### config.mk
export PLATFORM = ihp-sg13g2
export DESIGN_NAME = reg_wb_scheduler
export DESIGN_NICKNAME = d
export VERILOG_FILES = /design/src/rtl/reg_wb_scheduler_pkg.sv /design/src/rtl/reg_wb_scheduler_scoreboard.sv /design/src/rtl/reg_wb_scheduler.sv
export SDC_FILE = /design/constraint.sdc
export NUM_CORES = 1
export LEC_CHECK = 0
export BUFFER_PORTS_ARGS = -buffer_cell sg13g2_buf_2
export CAP_MARGIN = 25
export CORE_MARGIN = 20
export CORE_UTILIZATION = 52
export CTS_CLUSTER_DIAMETER = 30
export DETAILED_ROUTE_END_ITERATION = 7
export PLACE_DENSITY_LB_ADDON = 0.15
export SYNTH_ARGS = -nofsm -noshare
export SYNTH_HDL_FRONTEND = slang
export SYNTH_SLANG_ARGS = --single-unit
### constraint.sdc
create_clock -name clk -period 2.1 [get_ports clk]
set_clock_uncertainty 0.15 [all_clocks]
set_input_delay 0.21 -clock clk [delete_from_list [all_inputs] [get_ports clk]]
set_output_delay 0.21 -clock clk [all_outputs]
set_load 0.1 [all_outputs]
### src/rtl/reg_wb_scheduler_pkg.sv
// rtl/reg_wb_scheduler_pkg.sv - shared types and constants for the register write-back scheduler
package reg_wb_scheduler_pkg;
  localparam int NUM_REGS  = 16;
  localparam int REG_IDX_W = 4;
  localparam int DATA_W    = 32;

  typedef enum logic [1:0] {
    IDLE   = 2'd0,
    SETUP  = 2'd1,
    STROBE = 2'd2,
    HOLD   = 2'd3
  } wb_state_t;

  typedef enum logic {
    REQ_ALU = 1'b0,
    REQ_LD  = 1'b1
  } req_id_t;

  function automatic logic [NUM_REGS-1:0] idx_mask(input logic [REG_IDX_W-1:0] idx);
    return NUM_REGS'(1) << idx;
  endfunction
endpackage

### src/rtl/reg_wb_scheduler_scoreboard.sv
// rtl/reg_wb_scheduler_scoreboard.sv - outstanding-load scoreboard with duplicate-issue flag and source hazard lookup
module reg_scoreboard
  import reg_wb_scheduler_pkg::*;
(
  input  logic                 clk,
  input  logic                 rst,
  input  logic                 set_en,
  input  logic [REG_IDX_W-1:0] set_idx,
  input  logic                 clr_en,
  input  logic [REG_IDX_W-1:0] clr_idx,
  input  logic [REG_IDX_W-1:0] src1_sel,
  input  logic [REG_IDX_W-1:0] src2_sel,
  output logic [NUM_REGS-1:0]  pending,
  output logic                 issue_err,
  output logic                 src_hazard
);
  logic [NUM_REGS-1:0] set_mask;
  logic [NUM_REGS-1:0] clr_mask;
  logic                dup_issue;

  // A bit being cleared this cycle is free again, so re-issuing it is legal.
  always_comb begin
    set_mask  = set_en ? idx_mask(set_idx) : '0;
    clr_mask  = clr_en ? idx_mask(clr_idx) : '0;
    dup_issue = |(set_mask & pending & ~clr_mask);
  end

  always_ff @(posedge clk or posedge rst) begin
    if (rst) begin
      pending   <= '0;
      issue_err <= 1'b0;
    end else begin
      pending <= (pending & ~clr_mask) | set_mask;
      if (dup_issue) issue_err <= 1'b1;
    end
  end

  assign src_hazard = pending[src1_sel] | pending[src2_sel];
endmodule

### src/rtl/reg_wb_scheduler.sv
// rtl/reg_wb_scheduler.sv - arbitrates ALU and load write-backs into setup/strobe/hold pulses for the latch bank
module reg_wb_scheduler
  import reg_wb_scheduler_pkg::*;
#(
  parameter int STROBE_CYCLES = 1
) (
  input  logic                 clk,
  input  logic                 rst,
  input  logic                 alu_valid,
  input  logic [REG_IDX_W-1:0] alu_dest,
  input  logic [DATA_W-1:0]    alu_data,
  output logic                 alu_ready,
  input  logic                 ld_valid,
  input  logic [REG_IDX_W-1:0] ld_dest,
  input  logic [DATA_W-1:0]    ld_data,
  output logic                 ld_ready,
  input  logic                 ld_issue,
  input  logic [REG_IDX_W-1:0] ld_issue_dest,
  input  logic [REG_IDX_W-1:0] src1_sel,
  input  logic [REG_IDX_W-1:0] src2_sel,
  output logic [REG_IDX_W-1:0] wr_dest,
  output logic [DATA_W-1:0]    wr_data,
  output logic                 wr_en,
  output logic [NUM_REGS-1:0]  pending,
  output logic                 hazard,
  output logic                 busy,
  output logic                 issue_err
);
  localparam int CNT_W = 2;

  wb_state_t        state;
  wb_state_t        state_nxt;
  logic [CNT_W-1:0] cnt;
  req_id_t          rr_last;
  req_id_t          winner;
  logic             alu_elig;
  logic             ld_elig;
  logic             grant_alu;
  logic             grant_ld;
  logic             alu_take;
  logic             ld_take;
  logic             clr_en;
  logic             sb_hazard;

  reg_scoreboard u_scoreboard (
    .clk        (clk),
    .rst        (rst),
    .set_en     (ld_issue),
    .set_idx    (ld_issue_dest),
    .clr_en     (clr_en),
    .clr_idx    (wr_dest),
    .src1_sel   (src1_sel),
    .src2_sel   (src2_sel),
    .pending    (pending),
    .issue_err  (issue_err),
    .src_hazard (sb_hazard)
  );

  always_ff @(posedge clk or posedge rst) begin
    if (rst) state <= IDLE;
    else     state <= state_nxt;
  end

  always_comb begin
    state_nxt = state;
    case (state)
      IDLE:    if (alu_take || ld_take) state_nxt = SETUP;
      SETUP:   state_nxt = STROBE;
      STROBE:  if (cnt == '0) state_nxt = HOLD;
      HOLD:    state_nxt = IDLE;
      default: state_nxt = IDLE;
    endcase
  end

  // ALU writes to a register with a load in flight wait, so the load cannot overwrite them later.
  always_comb begin
    alu_elig  = alu_valid && !pending[alu_dest];
    ld_elig   = ld_valid;
    grant_alu = alu_elig && (!ld_elig || rr_last == REQ_LD);
    grant_ld  = ld_elig && (!alu_elig || rr_last == REQ_ALU);
    alu_ready = (state == IDLE) && grant_alu;
    ld_ready  = (state == IDLE) && grant_ld;
    wr_en     = (state == STROBE);
    busy      = (state != IDLE);
    clr_en    = (state == HOLD) && (winner == REQ_LD);
    hazard    = sb_hazard | (busy && (wr_dest == src1_sel || wr_dest == src2_sel));
  end

  assign alu_take = alu_valid && alu_ready;
  assign ld_take  = ld_valid && ld_ready;

  always_ff @(posedge clk or posedge rst) begin
    if (rst) begin
      cnt     <= '0;
      rr_last <= REQ_LD;
      winner  <= REQ_ALU;
      wr_dest <= '0;
      wr_data <= '0;
    end else begin
      if (state == SETUP)                  cnt <= CNT_W'(STROBE_CYCLES - 1);
      else if (state == STROBE && cnt != '0) cnt <= cnt - 1'b1;
      if (alu_take) begin
        wr_dest <= alu_dest;
        wr_data <= alu_data;
        winner  <= REQ_ALU;
        rr_last <= REQ_ALU;
      end else if (ld_take) begin
        wr_dest <= ld_dest;
        wr_data <= ld_data;
        winner  <= REQ_LD;
        rr_last <= REQ_LD;
      end
    end
  end
endmodule

==> results of run 1 <==
==> registers in the layout (all words and copies together), names as in the netlist <==
signal,cells
u_scoreboard.issue_err,1
wr_data,32
rr_last,1
wr_dest,4
cnt,2
u_scoreboard.pending,16
winner,1
state,2
==> cells in the mapped netlist (all sizes together) (6+ instances only) <==
library cell	n
nand2	40
mux2	29
a21oi	6
inv	11
o21ai	82
dfrbpq	59
nand2b	11
xnor2	9
nor3	8
buf	37
a21o	29
nand4	9
mux4	12
==> final cells by class <==
class,instances,share of cell area (%)
clock inverters,5,0.300
clock buffers,17,4.32
inverters,11,0.661
flip-flops and latches,59,31.9
multi-input cells,274,36.3
repair buffers,227,26.5
==> stage by stage <==
step / area (um2) / power, mW / hold WS (ns) / cells
6_report: 9060 / 6.66 / 0.00761 / 593
5_1_grt: 9060 / 6.90 / 0.000277 / 593
4_1_cts: 9040 / 6.65 / 0.000489 / 593
3_5_place_dp: 7850 / 5.60 / 0.139 / 524
3_3_place_gp: 7850 / 5.56 / 0.128 / 524
2_1_floorplan: 6630 / 4.92 / 0.119 / 381
==> repair_timing <==
action	CTS	global route
hold endpoints to repair	28	0
hold buffers	47	0
endpoints found under the setup margin	0	13
gates resized for setup	0	11
==> logic make-up (layout without fill, tap and decap cells) <==
logic type / Yosys count / after routing / share of synthesized area (%)
multiplexers: 41 / 41 / 14.8
buffers and inverters: 48 / 260 / 6.90
AO/OA/AOI/OAI: 118 / 118 / 17.8
XOR/XNOR: 10 / 10 / 2.19
flip-flops: 59 / 59 / 43.6
AND/OR/NAND/NOR: 105 / 105 / 14.7
==> cell usage in the layout (no fill, tap or decap) <==
cell           count
a21o_1            29
a21oi_1            5
a21oi_2            1
a22oi_1            1
and2_1             5
and3_1             4
buf_1             21
buf_16             1
buf_2            157
buf_4              2
buf_8             16
dfrbpq_1          57
dfrbpq_2           2
dlygate4sd3_1     47
inv_1             16
mux2_1            29
mux4_1            12
nand2_1           40
nand2b_1          11
nand3_1            3
nand3b_1           3
nand4_1            9
nor2_1             2
nor2_2             2
nor2b_1            4
nor2b_2            1
nor3_1             8
nor4_1             3
nor4_2             2
o21ai_1           82
or2_1              4
or3_1              2
or4_1              2
xnor2_1            9
xor2_1             1
==> power breakdown <==
group	internal (mW)	total, mW	switching, mW
sequential	2.17	2.49	0.316
clock	0.580	0.925	0.345
combinational	0.935	3.25	2.31
total	3.69	6.66	2.98
==> metal layers <==
metal | wire length (um) | track usage [%]
Metal5 | 5 | 0
Metal4 | 430 | 0.0390
Metal3 | 7560 | 15.3
Metal2 | 10400 | 28.1
==> worst reg2reg max path, stage by stage (launching register included) <==
cell and delay [ns]:
dfrbpq_1 0.25, mux2_1 0.15, mux4_1 0.23, or2_1 0.14, a21oi_2 0.14, buf_1 0.22
o21ai_1 0.10, dlygate4sd3_1 0.40, a21o_1 0.11
==> final timing paths <==
| kind | slack (ns) | endpoint | cells after the start |
|---|---|---|---|
| worst max-delay path | 0.10 | wr_data[0]$_DFFE_PP0P_ | 8 |
| worst min-delay path | 0.008 | wr_data[22]$_DFFE_PP0P_ | 4 |
| worst max register to register | 0.10 | wr_data[0]$_DFFE_PP0P_ | 8 |
| worst min register to register | 0.14 | state[0]$_DFFE_PP0P_ | 1 |
| max in group asynchronous | 0.88 | u_scoreboard.pending[5]$_DFF_PP0_ | 5 |
| min in group asynchronous | 0.38 | wr_dest[1]$_DFFE_PP0P_ | 3 |
==> metrics, run 1 <==
CTS clk-pin slew, worst paths=0.03 ns; IO buf count=146; Die X=153 um; cell count after synthesis=381; Critical Path, Cell by Cell=mux2_1, mux4_1, or2_1, a21oi_2, buf_1, o21ai_1, dlygate4sd3_1, a21o_1; vias in the first global route=3,779; number of synthesis warnings=1; Worst Max-Slew Pin Slew=0.282 ns; failing checks=fanout limit; htree depth=4; Slew Limit Fails=0; WL/cell=31.0 um; worst path buffer plus inverter count=2; routability congestion estimate=0.541; Yosys top cell area share=a little over two fifths; Final period util=95.1%; Routed Antenna Nets=0; initial cell density of the core=53.8%; drt via density=6.17; CP arrival=between 2 and 2.5 ns; TritonRoute pass-1 iters=4; Remaining DRCs=0; Slew HR=88.7%; ranking of synthesized cells by area=dfrbpq_1 44%, o21ai_1 11%, mux2_1 7.9%; max-cap violations=0; vias=3,657; Final Worst Setup Slack=around 0.10 ns; outcome=finished with violations; Worst path slowest cell=dlygate4sd3_1; I/O pin total=147; HP Start=ld_data[22]; multi-input gate area in the final layout=roughly 3300 um2; share of cells above drive strength 1=31.0%; TritonCTS Buffers=17; Seq/Total Area, Yosys=~44%; Hold Crit Class=in2reg; Leakage=between 200 and 300 nW; Fill cells=approximately 540; register area=2890 um2; Layout Area Growth over Synthesis=36.8%; Seq cells post-synth=59; Synth Cell Area=~6600 um2; RSZ-0062 raised after global routing=false; Syn Nets=470; crit path launch=u_scoreboard.pending[15]$_DFF_PP0_; Tmin final=2.00 ns; nets=679; setup TNS=0 ns; max incr delay on CP=about 0.4 ns; drt first-iter violations=326; Worst-Skew Late Latency=between 0.3 and 0.4 ns; Fin. Hold Viols=0; post-CTS repair timing setup buffer count=0; max frequency=roughly 0.5 GHz; pwr/cell area=between 700 and 800 nW/um2; dpl ws=0.130 ns; kind of critical path=reg2reg; CTS Buffer Depth=2; Max IR drop VDD=10.3 mV; post-synth cell types=30; CP max FO=8; row count=29; hpwl dp=~14 mm; CP top delay family=buffers and inverters; final core utilization=73.6%; die area=about 23,000 um2; # diodes=0; CTS tree=built; tap cells=0; final-report setup violation count=0; GRT Util Overall=a little over a tenth; first-pass GRT wire length=27.5 mm; Synth Area per Inst=17.4 um2; largest net degree at the start of global routing=17; Core Area=12,300 um2; clk sink count=between 50 and 60; CP required=2.16 ns; initial antenna violation count=0; max-fanout violation count=1; clk root buf=buf_4; CP endpoint kind=register; Routed WL=about 18 mm; CP startpoint kind=register; height of the die=roughly 150 um; worst r2r src=u_scoreboard.pending[15]$_DFF_PP0_; Synth Flop Type=dfrbpq_1; cell taking the most area after synthesis=dfrbpq_1; GRT overflow=0
Power figures use the tool's default switching activity.
==> inputs of run 2 (changes only) <==
--- a/config.mk
+++ b/config.mk
@@ -11,7 +11,7 @@
 export CORE_UTILIZATION = 52
 export CTS_CLUSTER_DIAMETER = 30
 export DETAILED_ROUTE_END_ITERATION = 7
-export PLACE_DENSITY_LB_ADDON = 0.15
+export PLACE_DENSITY = 0.83
 export SYNTH_ARGS = -nofsm -noshare
 export SYNTH_HDL_FRONTEND = slang
 export SYNTH_SLANG_ARGS = --single-unit
==> run 2 against run 1 <==
Against the previous run:
- the flow still finishes with violations (fanout limit)
- utilization grew 0.43 points
- worst hold slack gained 0.011 ns
- design area grew 0.58%
- worst setup slack lost 0.013 ns
- non-clock buffer count grew 4
- first-iteration DRC count grew 29%
- count of clock-buffer cells in the layout is the same
- clock power shrank 2%
- routed wire length grew 6.6%
- final cell count grew 0.67%
- critical path type unchanged
- critical endpoint is now wr_data[11]$_DFFE_PP0P_
- largest power group unchanged
==> metrics, run 2 (synthesis gave the netlist of run 1 again) <==
outcome=finished with violations; failing checks=fanout limit; initial cell density of the core=53.8%; CTS clk-pin slew, worst paths=0.03 ns; vias in the first global route=3,828; max frequency=between 0.4 and 0.5 GHz; Combinational Power Share=49.3%; Worst-Skew Late Latency=0.34 ns; CTS tree=built; Core Area=12,300 um2; largest net degree at the start of global routing=17; Max IR drop VDD=about 8.6 mV; initial antenna violation count=0; worst r2r src=u_scoreboard.pending[15]$_DFF_PP0_; dpl ws=about 0.18 ns; WHS=0.0191 ns; Routed WL=roughly 20 mm; Sequential Power Share=37.2%; routability congestion estimate=0.634; die area=23,400 um2; GRT Util Overall=11.0%; drt via density=approximately 6.7; TritonCTS Buffers=17; Largest Register=wr_data; setup TNS=0 ns; htree depth=4; Leakage=288 nW; CP max FO=8; Final Worst Setup Slack=0.0901 ns; worst-case reg-to-reg path depth=9; Tmin final=around 2.0 ns; row count=29; RSZ-0062 raised after global routing=false; vias=3,974; final-report setup violation count=0; CP endpoint kind=register; Hold Crit Class=in2reg; commonest cells after routing, fill and taps aside=154 x buf_2, 82 x o21ai_1, 57 x dfrbpq_1; GRT overflow=0; switching part of the total=44.8%; worst hold path stage count=3; hpwl dp=14.1 mm; Regs by FF count=wr_data (32), u_scoreboard.pending (16), wr_dest (4); clk root buf=buf_4; pwr/cell area=739 nW/um2; max reg flops=32; net switching power=3.01 mW; Slew HR=just under 90%; first-pass GRT wire length=~28 mm; max-cap violations=0; Die X=153 um; Fin. Hold Viols=0; I/O pin total=147; hold path endpoint=wr_data[18]$_DFFE_PP0P_; clk sink count=59; Remaining DRCs=0; Power Total=6.74 mW; nets=between 600 and 700; TritonRoute pass-1 iters=4; WL/cell=32.8 um; CP required=2.16 ns; kind of critical path=reg2reg; IO buf count=146; HP Start=ld_data[18]; share of cells above drive strength 1=30.5%; internal power=3.72 mW; Clk network pwr share=13.5%; reg2reg setup slack=about 0.09 ns; Slew Limit Fails=0; CTS Buffer Depth=2; most common cell after layout, fill and taps aside=buf_2; CP startpoint kind=register; drt first-iter violations=419; height of the die=153 um; max-fanout violation count=1; worst r2r dst=wr_data[11]$_DFFE_PP0P_; CP arrival=2.07 ns; Final period util=95.7%; Routed Antenna Nets=0; # diodes=0; tap cells=0; Worst Max-Slew Pin Slew=0.294 ns; Layout Area Growth over Synthesis=37.6%
run 2: worst max-delay path by stage:
| stage | cells past startpoint | endpoint | slack, ns | from |
|---|---|---|---|---|
| after global placement | 10 | wr_data[10]$_DFFE_PP0P_ | 0.27 | alu_dest[1] |
| after detailed placement | 10 | wr_data[24]$_DFFE_PP0P_ | 0.18 | alu_dest[1] |
| after global routing | 9 | wr_data[25]$_DFFE_PP0P_ | 0.02 | u_scoreboard.pending[12]$_DFF_PP0_ |
| after floorplan | 7 | alu_ready | 0.19 | u_scoreboard.pending[14]$_DFF_PP0_ |
| final | 9 | wr_data[11]$_DFFE_PP0P_ | 0.09 | u_scoreboard.pending[15]$_DFF_PP0_ |
| after CTS | 9 | wr_data[27]$_DFFE_PP0P_ | 0.04 | u_scoreboard.pending[11]$_DFF_PP0_ |
run 2: timing repair:
action | 4_1_cts | 5_1_grt
endpoints found under the setup margin | 0 | 17
setup buffers | 0 | 1
hold buffers | 44 | 2
resized for setup | 0 | 14
endpoints found under the hold margin | 24 | 2
run 2: critical path: stages, from the launching register on:
cell and delay [ns]:
dfrbpq_1 0.25, mux2_1 0.15, mux4_1 0.22, nor4_2 0.19
buf_4 0.17, buf_2 0.13, o21ai_1 0.09, o21ai_1 0.05
dlygate4sd3_1 0.39, a21o_1 0.09
run 2: final cells by class:
type,instances,area [um2]
Clock buffer,17,392
Clock inverter,5,27.2
Fill cell,485,3200
Inverter,11,59.9
Multi-Input combinational cell,274,3280
Sequential cell,59,2890
Timing Repair Buffer,231,2460
run 2: routing by layer:
| layer | vias up | wire length, um | track usage [%] |
|---|---|---|---|
| Metal2 | 1865 | 9500 | 29.0 |
| Metal4 | 4 | 1920 | 0.955 |
| Metal5 | - | 34 | 0 |
| Metal3 | 260 | 8130 | 15.9 |
| Metal1 | 1845 | - | - |
run 2: through the flow:
step	cell area [um2]	instances	utilization, %
CTS	9050	594	73.5
finish	9120	597	74.0
floorplan	6630	381	-
global route	9120	597	74.0
global placement	7910	528	64.2
detailed placement	7910	528	64.2
run 2: power groups by stage:
stage	combinational [mW]	sequential, mW	clock, mW
floorplan	1.03	3.89	0
detailed placement	3.14	2.51	0
global placement	3.09	2.48	0
finish	3.32	2.50	0.911
CTS	3.28	2.49	0.918
global route	3.44	2.54	0.970
==> inputs of run 3 (changes only) <==
--- a/config.mk
+++ b/config.mk
@@ -11,7 +11,7 @@
 export CORE_UTILIZATION = 52
 export CTS_CLUSTER_DIAMETER = 30
 export DETAILED_ROUTE_END_ITERATION = 7
-export PLACE_DENSITY = 0.83
+export PLACE_DENSITY = 0.9
 export SYNTH_ARGS = -nofsm -noshare
 export SYNTH_HDL_FRONTEND = slang
 export SYNTH_SLANG_ARGS = --single-unit
==> run 3 against run 2 <==
Against the previous run:
- the run still ends with fanout limit unresolved
- count of clock-buffer cells in the layout did not move
- routed wire length rose by 8.0%
- global-route usage rose by 0.91 points
- clock power rose by 0.9%
- worst setup slack got worse by 0.016 ns
- flip-flop and latch count did not move
- power rose by 0.13%
- worst hold slack barely moved
- via count rose by 3.1%
- sequential share of layout area fell by 0.14 points
- largest cell class unchanged
==> metrics, run 3 (synthesis gave the netlist of run 1 again) <==
max frequency=0.494 GHz; IO buf count=146; internal power=3.69 mW; largest net degree at the start of global routing=17; Metal3 Track Usage GR=16.4%; Fin. Hold Viols=0; gr busiest metal=Metal2; Routed WL=21.2 mm; first-pass GRT wire length=30.2 mm; CP endpoint kind=register; worst r2r dst=wr_data[22]$_DFFE_PP0P_; Final period util=96.5%; GRT Util Overall=11.9%; most common cell after layout, fill and taps aside=buf_2; Leakage=just under 300 nW; Slew Limit Fails=0; die area=23,400 um2; worst r2r src=u_scoreboard.pending[7]$_DFF_PP0_; Remaining DRCs=0; Sequential Power Share=around 38%; final-report setup violation count=0; Regs by FF count=wr_data (32), u_scoreboard.pending (16), wr_dest (4); Routed Antenna Nets=0; tap cells=0; failing checks=fanout limit; HP Start=ld_data[19]; hpwl dp=14.4 mm; Worst-Skew Late Latency=0.34 ns; CTS clk-pin slew, worst paths=roughly 0.030 ns; setup TNS=0 ns; vias=about 4,100; outcome=finished with violations; CTS Buffer Depth=2; worst-case reg-to-reg path depth=9; Clk network pwr share=13.6%; TritonCTS Buffers=17; global routing usage on Metal2=31.0%; Layout Area Growth over Synthesis=38.5%; dpl ws=0.113 ns; Tmin final=2.03 ns; I/O pin total=roughly 150; Slew HR=88.3%; max reg flops=32; hold path endpoint=wr_data[19]$_DFFE_PP0P_; max-cap violations=0; CP arrival=2.09 ns; htree depth=4; initial cell density of the core=a little over half; vias in the first global route=3,921; final core utilization=74.5%; share of cells above drive strength 1=roughly 30%; switching part of the total=between 40% and 50%; max-fanout violation count=1; Core Area=12,300 um2; Final Worst Setup Slack=0.0737 ns; routability congestion estimate=0.610; drt via density=6.83; CP max FO=6; Hold Crit Class=in2reg; worst hold path stage count=3; pwr/cell area=between 700 and 800 nW/um2; # diodes=0; kind of critical path=reg2reg; drt first-iter violations=430; CP startpoint kind=register; Worst Max-Slew Pin Slew=0.292 ns; Largest Register=wr_data; Die X=153 um; nets=686; Max IR drop VDD=15.2 mV; WL/cell=35.3 um; clk root buf=buf_4; GRT overflow=0; initial antenna violation count=0; reg2reg setup slack=~0.074 ns; commonest cells after routing, fill and taps aside=150 x buf_2, 82 x o21ai_1, 54 x dfrbpq_1; row count=29; TritonRoute pass-1 iters=4; Combinational Power Share=between 40 and 50%; CTS tree=built; GRT Metal4 Usage=approximately 2.5%; CP required=2.17 ns; height of the die=153 um; net switching power=3.06 mW; clk sink count=59
-- run 3: cell types whose count changed in the layout (fill, tap and decap cells not counted), sizes merged --
cell,before,now
dlygate4sd3,45,49
dlygate4sd2,1,0
-- run 3: area by class of cell --
| class | count | area [um2] |
|---|---|---|
| Timing Repair Buffer | 234 | 2510 |
| Clock buffer | 17 | 392 |
| Clock inverter | 5 | 27.2 |
| Multi-Input combinational cell | 274 | 3280 |
| Sequential cell | 59 | 2900 |
| Fill cell | 471 | 3140 |
| Inverter | 11 | 59.9 |
-- run 3: how the worst max path moves through the flow --
stage                                                   from                      end  depth (start not counted)  slack, ns
after floorplan           u_scoreboard.pending[14]$_DFF_PP0_                alu_ready                          7       0.19
after global placement                           alu_dest[1]   wr_data[7]$_DFFE_PP0P_                         10       0.22
after detailed placement                         alu_dest[1]  wr_data[24]$_DFFE_PP0P_                         10       0.11
after CTS                 u_scoreboard.pending[14]$_DFF_PP0_  wr_data[25]$_DFFE_PP0P_                          9       0.02
after global routing       u_scoreboard.pending[3]$_DFF_PP0_  wr_data[25]$_DFFE_PP0P_                          9     -0.005
final                      u_scoreboard.pending[7]$_DFF_PP0_  wr_data[22]$_DFFE_PP0P_                          9       0.07
-- run 3: per-layer routing --
layer   up-vias  routed length [um]
Metal1     1849                   -
Metal2     1959               10300
Metal3      289                8490
Metal4        0                2350
Metal5        -                   0
-- run 3: critical path, stage by stage, from the launching register on --
cell and delay [ns]:
dfrbpq_1 0.25, mux2_1 0.16, mux4_1 0.25, or2_1 0.16
a21oi_1 0.12, buf_4 0.15, buf_2 0.12, o21ai_1 0.07
dlygate4sd3_1 0.38, a21o_1 0.11
-- run 3: per-stage QoR --
stage | area (um2) | power, mW | hold WS [ns] | std cells
2_1_floorplan | 6630 | 4.92 | 0.119 | 381
3_3_place_gp | 7910 | 5.56 | 0.131 | 528
3_5_place_dp | 7910 | 5.65 | 0.143 | 528
4_1_cts | 9070 | 6.65 | 0.000684 | 595
5_1_grt | 9170 | 6.94 | 0.000904 | 600
6_report | 9170 | 6.74 | 0.0191 | 600
-- run 3: power groups by stage --
stage	clock, mW	sequential, mW	combinational, mW
6_report	0.919	2.53	3.29
4_1_cts	0.914	2.50	3.23
5_1_grt	0.969	2.56	3.41
3_3_place_gp	0	2.48	3.08
2_1_floorplan	0	3.89	1.03
3_5_place_dp	0	2.51	3.14
-- run 3: timing repair --
action / in CTS / in global routing
gates resized for setup: 0 / 12
setup buffers: 0 / 1
hold buffers: 45 / 4
endpoints found under the setup margin: 0 / 5
endpoints found under the hold margin: 25 / 3
